## src/rtl/lsu_pkg.sv

```systemverilog
// Shared encodings and helpers for the load/store controller: access sizes,
// controller state type and the alignment rule.
package lsu_pkg;

   localparam logic [1:0] SZ_BYTE = 2'b00;
   localparam logic [1:0] SZ_HALF = 2'b01;
   localparam logic [1:0] SZ_WORD = 2'b10;

   typedef enum logic [1:0] {
      IDLE   = 2'd0,
      ACCESS = 2'd1,
      RESP   = 2'd2
   } lsu_state_e;

   // Size 11 is reported through the same error path as a misaligned access.
   function automatic logic is_misaligned(input logic [1:0] size, input logic [1:0] offset);
      logic bad;
      bad = 1'b1;
      case (size)
         SZ_BYTE: bad = 1'b0;
         SZ_HALF: bad = offset[0];
         SZ_WORD: bad = (offset != 2'b00);
         default: bad = 1'b1;
      endcase
      return bad;
   endfunction

endpackage

```

## src/rtl/load_align_ext.sv

```systemverilog
// Load data alignment: pick the addressed lane out of a memory word and
// extend the byte/half field to 32 bits (signed or unsigned).
module load_align_ext
   import lsu_pkg::*;
(
   input  logic [31:0] rdata_i,
   input  logic [1:0]  offset_i,
   input  logic [1:0]  size_i,
   input  logic        unsigned_i,
   output logic [31:0] data_o
);

   logic [31:0] shifted;
   logic        fill_b;
   logic        fill_h;

   always_comb begin
      shifted = rdata_i >> {offset_i, 3'b000};
      fill_b  = ~unsigned_i & shifted[7];
      fill_h  = ~unsigned_i & shifted[15];
      data_o  = shifted;
      case (size_i)
         SZ_BYTE: data_o = {{24{fill_b}}, shifted[7:0]};
         SZ_HALF: data_o = {{16{fill_h}}, shifted[15:0]};
         default: data_o = shifted;
      endcase
   end

endmodule

```

## src/rtl/load_store_ctrl.sv

```systemverilog
// Single-outstanding load/store unit between a CPU request port and a word memory.
// Handshakes: a transfer happens on a rising edge where valid and ready are both 1.
module load_store_ctrl
   import lsu_pkg::*;
(
   input  logic        clk_i,
   input  logic        rst_i,
   input  logic        req_valid_i,
   output logic        req_ready_o,
   input  logic        req_we_i,
   input  logic [1:0]  req_size_i,
   input  logic        req_unsigned_i,
   input  logic [31:0] req_addr_i,
   input  logic [31:0] req_wdata_i,
   output logic        mem_req_o,
   output logic        mem_we_o,
   output logic [31:0] mem_addr_o,
   output logic [3:0]  mem_be_o,
   output logic [31:0] mem_wdata_o,
   input  logic        mem_ack_i,
   input  logic [31:0] mem_rdata_i,
   output logic        resp_valid_o,
   input  logic        resp_ready_i,
   output logic [31:0] resp_data_o,
   output logic        resp_err_o
);

   lsu_state_e  state_q, state_d;
   logic [31:0] addr_q, addr_d;
   logic [1:0]  size_q, size_d;
   logic        we_q, we_d;
   logic        uns_q, uns_d;
   logic [31:0] wdata_q, wdata_d;
   logic [31:0] resp_data_q, resp_data_d;
   logic        err_q, err_d;

   logic [31:0] ext_data;
   logic [3:0]  be;
   logic [31:0] wdata_rep;
   logic        in_access;
   logic        in_resp;

   load_align_ext u_align (
      .rdata_i    (mem_rdata_i),
      .offset_i   (addr_q[1:0]),
      .size_i     (size_q),
      .unsigned_i (uns_q),
      .data_o     (ext_data)
   );

   always_ff @(posedge clk_i or posedge rst_i) begin
      if (rst_i) begin
         state_q     <= IDLE;
         addr_q      <= '0;
         size_q      <= '0;
         we_q        <= 1'b0;
         uns_q       <= 1'b0;
         wdata_q     <= '0;
         resp_data_q <= '0;
         err_q       <= 1'b0;
      end else begin
         state_q     <= state_d;
         addr_q      <= addr_d;
         size_q      <= size_d;
         we_q        <= we_d;
         uns_q       <= uns_d;
         wdata_q     <= wdata_d;
         resp_data_q <= resp_data_d;
         err_q       <= err_d;
      end
   end

   always_comb begin
      state_d     = state_q;
      addr_d      = addr_q;
      size_d      = size_q;
      we_d        = we_q;
      uns_d       = uns_q;
      wdata_d     = wdata_q;
      resp_data_d = resp_data_q;
      err_d       = err_q;
      case (state_q)
         IDLE: begin
            if (req_valid_i) begin
               addr_d      = req_addr_i;
               size_d      = req_size_i;
               we_d        = req_we_i;
               uns_d       = req_unsigned_i;
               wdata_d     = req_wdata_i;
               resp_data_d = '0;
               err_d       = is_misaligned(req_size_i, req_addr_i[1:0]);
               // Bad accesses skip the memory entirely and answer with an error.
               state_d     = err_d ? RESP : ACCESS;
            end
         end
         ACCESS: begin
            if (mem_ack_i) begin
               resp_data_d = we_q ? 32'd0 : ext_data;
               state_d     = RESP;
            end
         end
         RESP: begin
            if (resp_ready_i) begin
               state_d = IDLE;
            end
         end
         default: state_d = IDLE;
      endcase
   end

   always_comb begin
      be        = 4'b1111;
      wdata_rep = wdata_q;
      case (size_q)
         SZ_BYTE: begin
            be        = 4'b0001 << addr_q[1:0];
            wdata_rep = {4{wdata_q[7:0]}};
         end
         SZ_HALF: begin
            be        = 4'b0011 << addr_q[1:0];
            wdata_rep = {2{wdata_q[15:0]}};
         end
         default: begin
            be        = 4'b1111;
            wdata_rep = wdata_q;
         end
      endcase
   end

   assign in_access    = (state_q == ACCESS);
   assign in_resp      = (state_q == RESP);

   assign req_ready_o  = (state_q == IDLE);
   assign mem_req_o    = in_access;
   assign mem_we_o     = in_access & we_q;
   assign mem_addr_o   = in_access ? {addr_q[31:2], 2'b00} : 32'd0;
   assign mem_be_o     = in_access ? be : 4'b0000;
   assign mem_wdata_o  = in_access ? wdata_rep : 32'd0;
   assign resp_valid_o = in_resp;
   assign resp_data_o  = in_resp ? resp_data_q : 32'd0;
   assign resp_err_o   = in_resp & err_q;

endmodule

```

## config.mk

```make
export PLATFORM = asap7
export DESIGN_NAME = load_store_ctrl
export DESIGN_NICKNAME = d
export VERILOG_FILES = /design/src/rtl/lsu_pkg.sv /design/src/rtl/load_align_ext.sv /design/src/rtl/load_store_ctrl.sv
export SDC_FILE = /design/constraint.sdc
export NUM_CORES = 1
export LEC_CHECK = 0
export BUFFER_PORTS_ARGS = -buffer_cell BUFx4_ASAP7_75t_R
export CAP_MARGIN = 20
export CORE_MARGIN = 3
export CORE_UTILIZATION = 30
export CORNER = BC
export CTS_CLUSTER_SIZE = 8
export DETAILED_ROUTE_END_ITERATION = 10
export PLACE_DENSITY = 0.49
export SYNTH_ARGS = -nofsm -noshare
export SYNTH_HDL_FRONTEND = slang
export SYNTH_HIERARCHICAL = 1
export SYNTH_MINIMUM_KEEP_SIZE = 0
export SYNTH_SLANG_ARGS = --single-unit
```

## constraint.sdc

```tcl
# times in ps, capacitances in fF
create_clock -name clk_i -period 320 [get_ports clk_i]
set_input_delay 32 -clock clk_i [delete_from_list [all_inputs] [get_ports clk_i]]
set_output_delay 32 -clock clk_i [all_outputs]
set_load 2 [all_outputs]
```

==> results.toml, run 1 <==
[status]
outcome = "finished, final reports clean"

[routing]
detail_route.wl_per_cell_um = 2.65
drc = 0
drt_pass1_iterations = 4
drt_iter0_markers = 125
route.vias.total = 7806
ant_nets = 0
routed_wl_mm = 3.14
viasPerCell = 6.58

[power]
p_switching_mw = 1.16
p_per_area_mw_per_mm2 = 22400
p_int_mw = 1.67
seqPwrFrac_pct = 31.2
p_leak_nw = 71.5
peakVddDrop_uv = 5350
switching_share_pct = 41.1
combPwrFrac_pct = 58.3
clkPwrFrac_pct = 10.5

[placement]
io_buffers = 207
place_area_um2 = 119
gp_congestion = 0.531
dp_hpwl_mm = 2.43

[timing]
setup-violations-final = 0
tightest_slew_ps = 171
rsz0062_at_grt = "no"
maxSlewViolCount = 0
tns_ps = 0
finalHoldViolCount = 0
fin_skew_ps = 4.65
period_share_pct = 95.7
slew_headroom_pct = 46.7
period_needed_ps = 306
fmax_mhz = 3270

[floorplan]
die_h_um = 23.7
core_area_um2 = 304
die_w_um = 23.7
ios = 210
rows = 64
dieArea_um2 = 560
start_util_pct = 30.8

[yosys]
synth_seq_cells = 103
yosys-top-cells-area = "DFFASRHQNx1 (42%), AO21x1 (8.8%), OA21x2 (8.0%)"
async_flop_share_pct = 100
seq_area_frac_synth_pct = 41.7
syn_avg_cell_area_um2 = 0.132
syn_inst = 710
synth_compound_area_share_pct = 22.6
synth_comb_area_leader = "simple AND/OR/NAND/NOR gates"
synth_simple_gate_area_share_pct = 27.1
syn-cell-area_um2 = 93.6
yosysTopAreaCell = "DFFASRHQNx1"
synth_top_cell_area_share_pct = 41.7
yosys_warnings = 33
synth.distinct_cells = 29
synthAdderAreaFrac_pct = 0
yosys.area_share.xor_xnor_pct = 0
synth_flop_cell = "DFFASRHQNx1"

[critical_path]
crit_required_ps = 288
crit_arrival_ps = 274
crit_top_cell = "INVx2"
end_kind = "primary output"
slowest_stage = "DFFASRHQNx1"
critPathKind = "register to primary output"
cp_max_fo = 27
critPathLaunchType = "register"
cp_slowest_stage_delay_ps = 54
cp_cell_sequence = "INVx2 > NAND2x2 > INVx2 > OA211x2 > BUFx4"

[clock_network]
clockBufferDepth = 2
cts_tree = "done"
clkTransAtPathRegs_ps = 23
cts_buffers = 9
htree_num_levels = 3
clock_sinks = 103
cts_root_buf = "BUFx4"
clkLatencyLatePin_ps = 50
cts_resized = 0

[grt]
grt_max_degree = 68
grt_pass1_vias = 7294
track_usage_pct = 6.59
grt_pass1_wl_mm = 4.52
grt_overflow_total = 0

[min_path]
hp-class = "input pin to asynchronous set/reset pin"

[finish]
design_area_um2 = 127
drive_gt1_share_pct = 46.3
register_area_um2 = 39.0
n_fill_cell = 1641
multiInputGateArea_um2 = 46.5
layout_common_cells = "BUFx4 (216), DFFASRHQNx1 (103), TIEHIx1 (103), AO21x1 (94), NAND2x1 (75)"
area_growth_pct = 35.2
diodes = 0
layout_commonest_cell = "BUFx4"
final_nets = 1159

[job]
drv_cap = 0
routing by layer:
metal	GRT usage [%]	wire length [µm]	vias up
M1	-	-	3009
M2	13.2	1150	4282
M3	11.6	1330	384
M4	4.65	407	125
M5	3.27	250	6
M6	0	0	0
M7	0	0	-
final cells by class:
type | instances | area share, %
Clock buffer | 12 | 1.19
Timing Repair Buffer | 296 | 22.2
Inverter | 56 | 1.98
Sequential cell | 103 | 30.9
Multi-Input combinational cell | 483 | 36.8
Tie cell | 105 | 3.63
Clock inverter | 3 | 0.392
Tap cell | 128 | 2.95
path summary, 6_finish.rpt:
| check | slack, ps | to | startpoint | cells past startpoint |
|---|---|---|---|---|
| hold / removal | 4 | resp_data_q[0] | rst_i | 2 |
| setup reg to reg | 70 | resp_data_q[10] | size_q[0] | 8 |
| hold reg to reg | 48 | resp_data_q[3] | resp_data_q[3] | 2 |
| max in group asynchronous | 235 | wdata_q[3] | rst_i | 3 |
| min in group clk_i | 8 | addr_q[21] | req_addr_i[21] | 3 |
| setup / recovery | 14 | mem_wdata_o[13] | state_q[0] | 5 |
flip-flops by register name, summed over array words and instances, names as in the netlist:
name and cells:
resp_data_q 32, we_q 1, err_q 1, wdata_q 32, addr_q 32, uns_q 1
state_q 2, size_q 2
power by group through the flow:
stage	registers (mW)	clock network [mW]	logic (mW)
floorplan	0.861	0	1.33
global placement	0.896	0	1.65
detailed placement	0.895	0	1.65
CTS	0.884	0.304	1.67
global route	0.895	0.316	1.74
finish	0.882	0.297	1.65
worst max-delay path, delay by kind of cell (launching register included):
family	cells	cell delay (ps)
AO/OA/AOI/OAI	1	39
buffers and inverters	3	83
flip-flops	1	54
AND/OR/NAND/NOR	1	41
per-stage QoR:
step	setup WS [ps]	hold slack [ps]	total power, mW	instances	util (%)
6_report	13.8	4.00	2.83	1186	41.6
5_1_grt	1.38	3.06	2.95	1186	41.6
4_1_cts	13.8	5.03	2.86	1186	41.6
3_5_place_dp	72.7	44.0	2.54	1101	39.3
3_3_place_gp	75.5	44.0	2.54	1101	39.3
2_1_floorplan	53.2	26.4	2.19	813	-
cells by family after synthesis:
kind of cell / after synthesis
buffers and inverters: 122
AOI/OAI and AO/OA: 208
DFF: 103
and+or+nand+nor: 275
other: 2
cell usage after synthesis, types with 2 or more instances:
| master | count |
|---|---|
| DFFASRHQNx1 | 103 |
| AO21x1 | 94 |
| NAND2x1 | 75 |
| OA21x2 | 73 |
| INVx1 | 53 |
| AND3x1 | 52 |
| AND2x2 | 51 |
| BUFx2 | 45 |
| NOR2x1 | 35 |
| AND5x1 | 33 |
| OA211x2 | 25 |
| BUFx3 | 13 |
| OR3x2 | 10 |
| OR2x2 | 9 |
| AOI211x1 | 8 |
| OR3x1 | 6 |
| BUFx4f | 4 |
| BUFx6f | 4 |
| INVx2 | 3 |
| AO21x2 | 2 |
| AO221x1 | 2 |
| NAND2x2 | 2 |
| OAI22x1 | 2 |
timing repair:
action	CTS	global route
setup buffers	0	0
hold endpoints to repair	69	0
hold buffers	70	0
No activity file was read; power rests on OpenSTA's default activity.
==> run 2: changes to the inputs <==
--- a/config.mk
+++ b/config.mk
@@ -8,11 +8,11 @@
 export BUFFER_PORTS_ARGS = -buffer_cell BUFx4_ASAP7_75t_R
 export CAP_MARGIN = 20
 export CORE_MARGIN = 3
-export CORE_UTILIZATION = 30
+export CORE_UTILIZATION = 45
 export CORNER = BC
 export CTS_CLUSTER_SIZE = 8
 export DETAILED_ROUTE_END_ITERATION = 10
-export PLACE_DENSITY = 0.49
+export PLACE_DENSITY = 0.68
 export SYNTH_ARGS = -nofsm -noshare
 export SYNTH_HDL_FRONTEND = slang
 export SYNTH_HIERARCHICAL = 1
==> run 2 against run 1 <==
  * Clock power down 1%
  * Critical path depth down 1
  * Cell count down 1.9%
  * Combinational power about the same
  * Count of clock-buffer cells in the layout unchanged
  * First-iteration DRC count up 140%
  * Largest power group unchanged
  * Hold slack better by 3.0 ps
  * Largest cell class unchanged
==> results.toml, run 2 (synthesis results as in run 1) <==
[finish]
n_fill_cell = 1078
reg.largest.list = "addr_q: 32 flops, resp_data_q: 32 flops, wdata_q: 32 flops"
drive_gt1_share_pct = 46.4
fin_cells = 1164
layout_commonest_cell = "BUFx4"
diodes = 0
multiInputGateArea_um2 = 46.5
register_area_um2 = 39.0
area_growth_pct = 34.5
final_nets = 1161
layout_common_cells = "BUFx4 (216), DFFASRHQNx1 (103), TIEHIx1 (103), AO21x1 (94), NAND2x1 (75)"

[routing]
routed_wl_mm = 2.86
detail_route.wl_per_cell_um = 2.46
drt_pass1_iterations = 4
route.vias.total = 7993
drt_iter0_markers = 294
ant_nets = 0
drc = 0
viasPerCell = 6.87

[clock_network]
clockBufferDepth = 2
clock_sinks = 103
cts_resized = 0
clkTransAtPathRegs_ps = 24
cts_buffers = 9
clkLatencyLatePin_ps = 50
cts_hold_buf = 69
post-cts-setup-buffers = 0
cts_tree = "done"
htree_num_levels = 3
cts_root_buf = "BUFx4"

[timing]
tns_ps = 0
slew_headroom_pct = 49.9
tightest_slew_ps = 160
maxSlewViolCount = 0
fin_skew_ps = 3.20
rsz0062_at_grt = "no"
period_share_pct = 85.9
fmax_mhz = 3640
period_needed_ps = 275
finalHoldViolCount = 0
setup-violations-final = 0

[floorplan]
start_util_pct = 46.4
die_w_um = 20.4
dieArea_um2 = 417
core_area_um2 = 202
ios = 210
rows = 52
die_h_um = 20.4

[critical_path]
critPathLaunchType = "register"
crit_arrival_ps = 243
crit_top_cell = "NAND2x1"
cp_max_fo = 16
end_kind = "primary output"
slowest_stage = "DFFASRHQNx1"
cp_slowest_stage_delay_ps = 69
crit_required_ps = 288
critPathKind = "register to primary output"
reg2reg_slack_ps = 76
cp_cell_sequence = "NAND2x1 > NAND2x1 > OA211x2 > BUFx4"

[grt]
grt_max_degree = 43
grt_overflow_total = 0
grt_pass1_wl_mm = 4.17
grt_pass1_vias = 7251
track_usage_pct = 8.06

[placement]
placed_cells = 1079
dp_hpwl_mm = 2.20
io_buffers = 207
gp_congestion = 0.578

[power]
clkPwrFrac_pct = 10.4
p_switching_mw = 1.15
combPwrFrac_pct = 58.8
p_per_area_mw_per_mm2 = 22400
p_leak_nw = 71.8
peakVddDrop_uv = 5370
seqPwrFrac_pct = 30.8
switching_share_pct = 40.7
p_int_mw = 1.67

[status]
outcome = "finished, final reports clean"

[min_path]
hp-class = "input pin to asynchronous set/reset pin"

[job]
drv_cap = 0
-- run 2: worst max-delay path, delay by kind of cell (launching register included) --
kind	cells	cell delay, ps
AND/OR/NAND/NOR	2	70
flip-flops	1	69
AO/OA/AOI/OAI	1	28
buffers and inverters	1	20
-- run 2: layer usage --
metal	vias to the layer above	routed length, µm	share of wire, %	track usage [%]
M1	3013	-	-	-
M2	4333	964	34	16.0
M3	509	1240	43	14.6
M4	136	449	16	5.63
M5	2	205	7.2	3.67
M6	0	0	0	0
M7	-	0	0	0
-- run 2: cell type report --
| class | instances | area share [%] |
|---|---|---|
| sequential | 103 | 31.0 |
| timing repair buffer | 298 | 22.5 |
| inverter | 56 | 1.99 |
| clock inverter | 3 | 0.243 |
| multi-input combinational | 483 | 37.0 |
| clock buffer | 12 | 1.19 |
| tie | 105 | 3.65 |
| tap | 104 | 2.41 |
-- run 2: stage by stage --
stage               instance area, µm²  total power [mW]  util, %  setup WS, ps  hold slack [ps]
floorplan                         98.1              2.19        -          53.2             26.4
global placement                   119              2.52     59.0          83.0             45.5
detailed placement                 119              2.52     59.0          82.7             45.2
CTS                                126              2.83     62.4          44.3             1.28
global route                       126              2.92     62.4          35.2             6.19
finish                             126              2.82     62.4          45.1             7.01
-- run 2: worst paths after layout --
kind,start,to,cells after the start
max in group asynchronous,rst_i,wdata_q[24],3
min in group clk_i,req_addr_i[18],addr_q[18],3
worst max-delay path,size_q[0],mem_wdata_o[12],4
worst max register to register,state_q[1],wdata_q[18],5
worst min-delay path,rst_i,resp_data_q[3],2
worst min register to register,resp_data_q[31],resp_data_q[31],2
-- run 2: power groups by stage --
| stage | sequential [mW] | clock (mW) | combinational [mW] |
|---|---|---|---|
| final | 0.869 | 0.293 | 1.66 |
| after global routing | 0.881 | 0.308 | 1.73 |
| after CTS | 0.869 | 0.297 | 1.66 |
| after detailed placement | 0.881 | 0 | 1.64 |
| after global placement | 0.882 | 0 | 1.63 |
| after floorplan | 0.861 | 0 | 1.33 |
==> run 3: changes to the inputs <==
==> constraint.sdc (replaced) <==
# times in ps, capacitances in fF
create_clock -name clk_i -period 290 [get_ports clk_i]
set_input_delay 29 -clock clk_i [delete_from_list [all_inputs] [get_ports clk_i]]
set_output_delay 29 -clock clk_i [all_outputs]
set_load 2 [all_outputs]
==> run 3 against run 2 <==
  * The flow now finishes with violations (negative hold slack)
  * Combinational power rose by 11%
  * Die area did not move
  * Hold slack got worse by 8.5 ps
  * Count of clock-buffer cells in the layout fell by 1
  * Cell count rose by 0.17%
  * Global-route usage rose by 0.063 points
  * Sequential power rose by 9.7%
  * Routed wire length rose by 0.28%
  * Cell area rose by 0.59%
  * Sequential share of layout area fell by 0.18 points
  * Setup slack got worse by 31 ps
  * Clock skew rose by 0.59 ps
  * Critical path type unchanged
  * Critical endpoint is now resp_data_o[27]
==> results.toml, run 3 (synthesis results as in run 1) <==
[clock_network]
clock_sinks = 103
cts_root_buf = "BUFx4"
clkTransAtPathRegs_ps = 24
clockBufferDepth = 2
htree_num_levels = 3
clkLatencyLatePin_ps = 51
cts_tree = "done"
cts_buffers = 9
cts_resized = 0

[status]
outcome = "finished, violations left"
violations = "negative hold slack"

[critical_path]
crit_required_ps = 261
critPathKind = "register to primary output"
cp_max_fo = 33
crit_arrival_ps = 247
end_kind = "primary output"
critPathLaunchType = "register"
rr_worst_depth = 8

[timing]
tns_ps = 0
slew_headroom_pct = 47.3
rsz0062_at_grt = "no"
maxSlewViolCount = 0
hold_slack_ps = -1.53
fmax_mhz = 3630
period_share_pct = 95.0
finalHoldViolCount = 1
tightest_slew_ps = 169
fin_skew_ps = 3.79
period_needed_ps = 276
setup-violations-final = 0

[floorplan]
die_h_um = 20.4
start_util_pct = 46.4
ios = 210
core_area_um2 = 202
die_w_um = 20.4
dieArea_um2 = 417
rows = 52

[finish]
reg.largest.list = "addr_q: 32 flops, resp_data_q: 32 flops, wdata_q: 32 flops"
diodes = 0
layout_commonest_cell = "BUFx4"
design_area_um2 = 127
drive_gt1_share_pct = 46.5
n_fill_cell = 1164
layout_common_cells = "BUFx4 (216), DFFASRHQNx1 (103), TIEHIx1 (103), AO21x1 (94), NAND2x1 (75)"
final_nets = 1162
area_growth_pct = 35.2

[grt]
track_usage_pct = 8.13
grt_max_degree = 43
grt_pass1_vias = 7337
grt_overflow_total = 0
grt_pass1_wl_mm = 4.24

[routing]
drc = 0
routed_wl_mm = 2.87
drt_iter0_markers = 213
route.vias.total = 8013
drt_pass1_iterations = 4
ant_nets = 0
viasPerCell = 6.87
detail_route.wl_per_cell_um = 2.46

[min_path]
hp-class = "input pin to asynchronous set/reset pin"

[power]
p_per_area_mw_per_mm2 = 24600
peakVddDrop_uv = 6540
p_leak_nw = 71.8

[placement]
place_area_um2 = 119
io_buffers = 207
dp_hpwl_mm = 2.19
gp_congestion = 0.582

[job]
drv_cap = 0
[run 3: timing repair]
action                                  4_1_cts  5_1_grt
endpoints found under the hold margin        69        0
hold buffers                                 70        0
setup buffers                                 0        2
endpoints found under the setup margin        0       21
[run 3: report_power, final]
group	switching, mW	leakage [nW]	internal, mW
logic	0.909	58.5	0.928
clock network	0.205	1.37	0.113
registers	0.171	11.9	0.782
[run 3: worst max-delay path, stage by stage (launching register included)]
cell	delay (ps)
DFFASRHQNx1	60
BUFx3	30
INVx1	9
BUFx3	27
AND3x1	30
BUFx4	20
[run 3: final timing paths]
kind	start	end	slack, ps
setup / recovery	state_q[1]	resp_data_o[27]	14
min in group clk_i	req_addr_i[25]	addr_q[25]	5
max in group asynchronous	rst_i	addr_q[2]	207
hold reg to reg	resp_data_q[18]	resp_data_q[18]	48
hold / removal	rst_i	resp_data_q[3]	-2
setup reg to reg	addr_q[0]	resp_data_q[27]	45
[run 3: metrics by stage]
step	hold WS [ps]	setup slack (ps)	util (%)	power, mW	cells
finish	-1.53	14.4	62.8	3.11	1166
global route	0.900	5.27	62.8	3.22	1166
global placement	41.5	52.8	59.0	2.77	1078
floorplan	23.4	23.2	-	2.42	813
detailed placement	41.0	51.4	59.0	2.78	1078
CTS	3.63	3.42	62.7	3.11	1164
[run 3: final cells by class]
type / count / area (µm²) / area share (%)
Multi-Input combinational cell: 483 / 46.5 / 36.7
Sequential cell: 103 / 39.0 / 30.8
Timing Repair Buffer: 299 / 28.5 / 22.5
Tie cell: 105 / 4.59 / 3.63
Tap cell: 104 / 3.03 / 2.40
Inverter: 56 / 2.51 / 1.98
Clock inverter: 5 / 1.24 / 0.979
Clock buffer: 11 / 1.17 / 0.921
[run 3: layer usage]
metal	global-route usage, %	routed length (µm)
M2	16.5	986
M3	14.6	1230
M4	5.67	446
M5	3.53	203
M6	0	0
M7	0	0
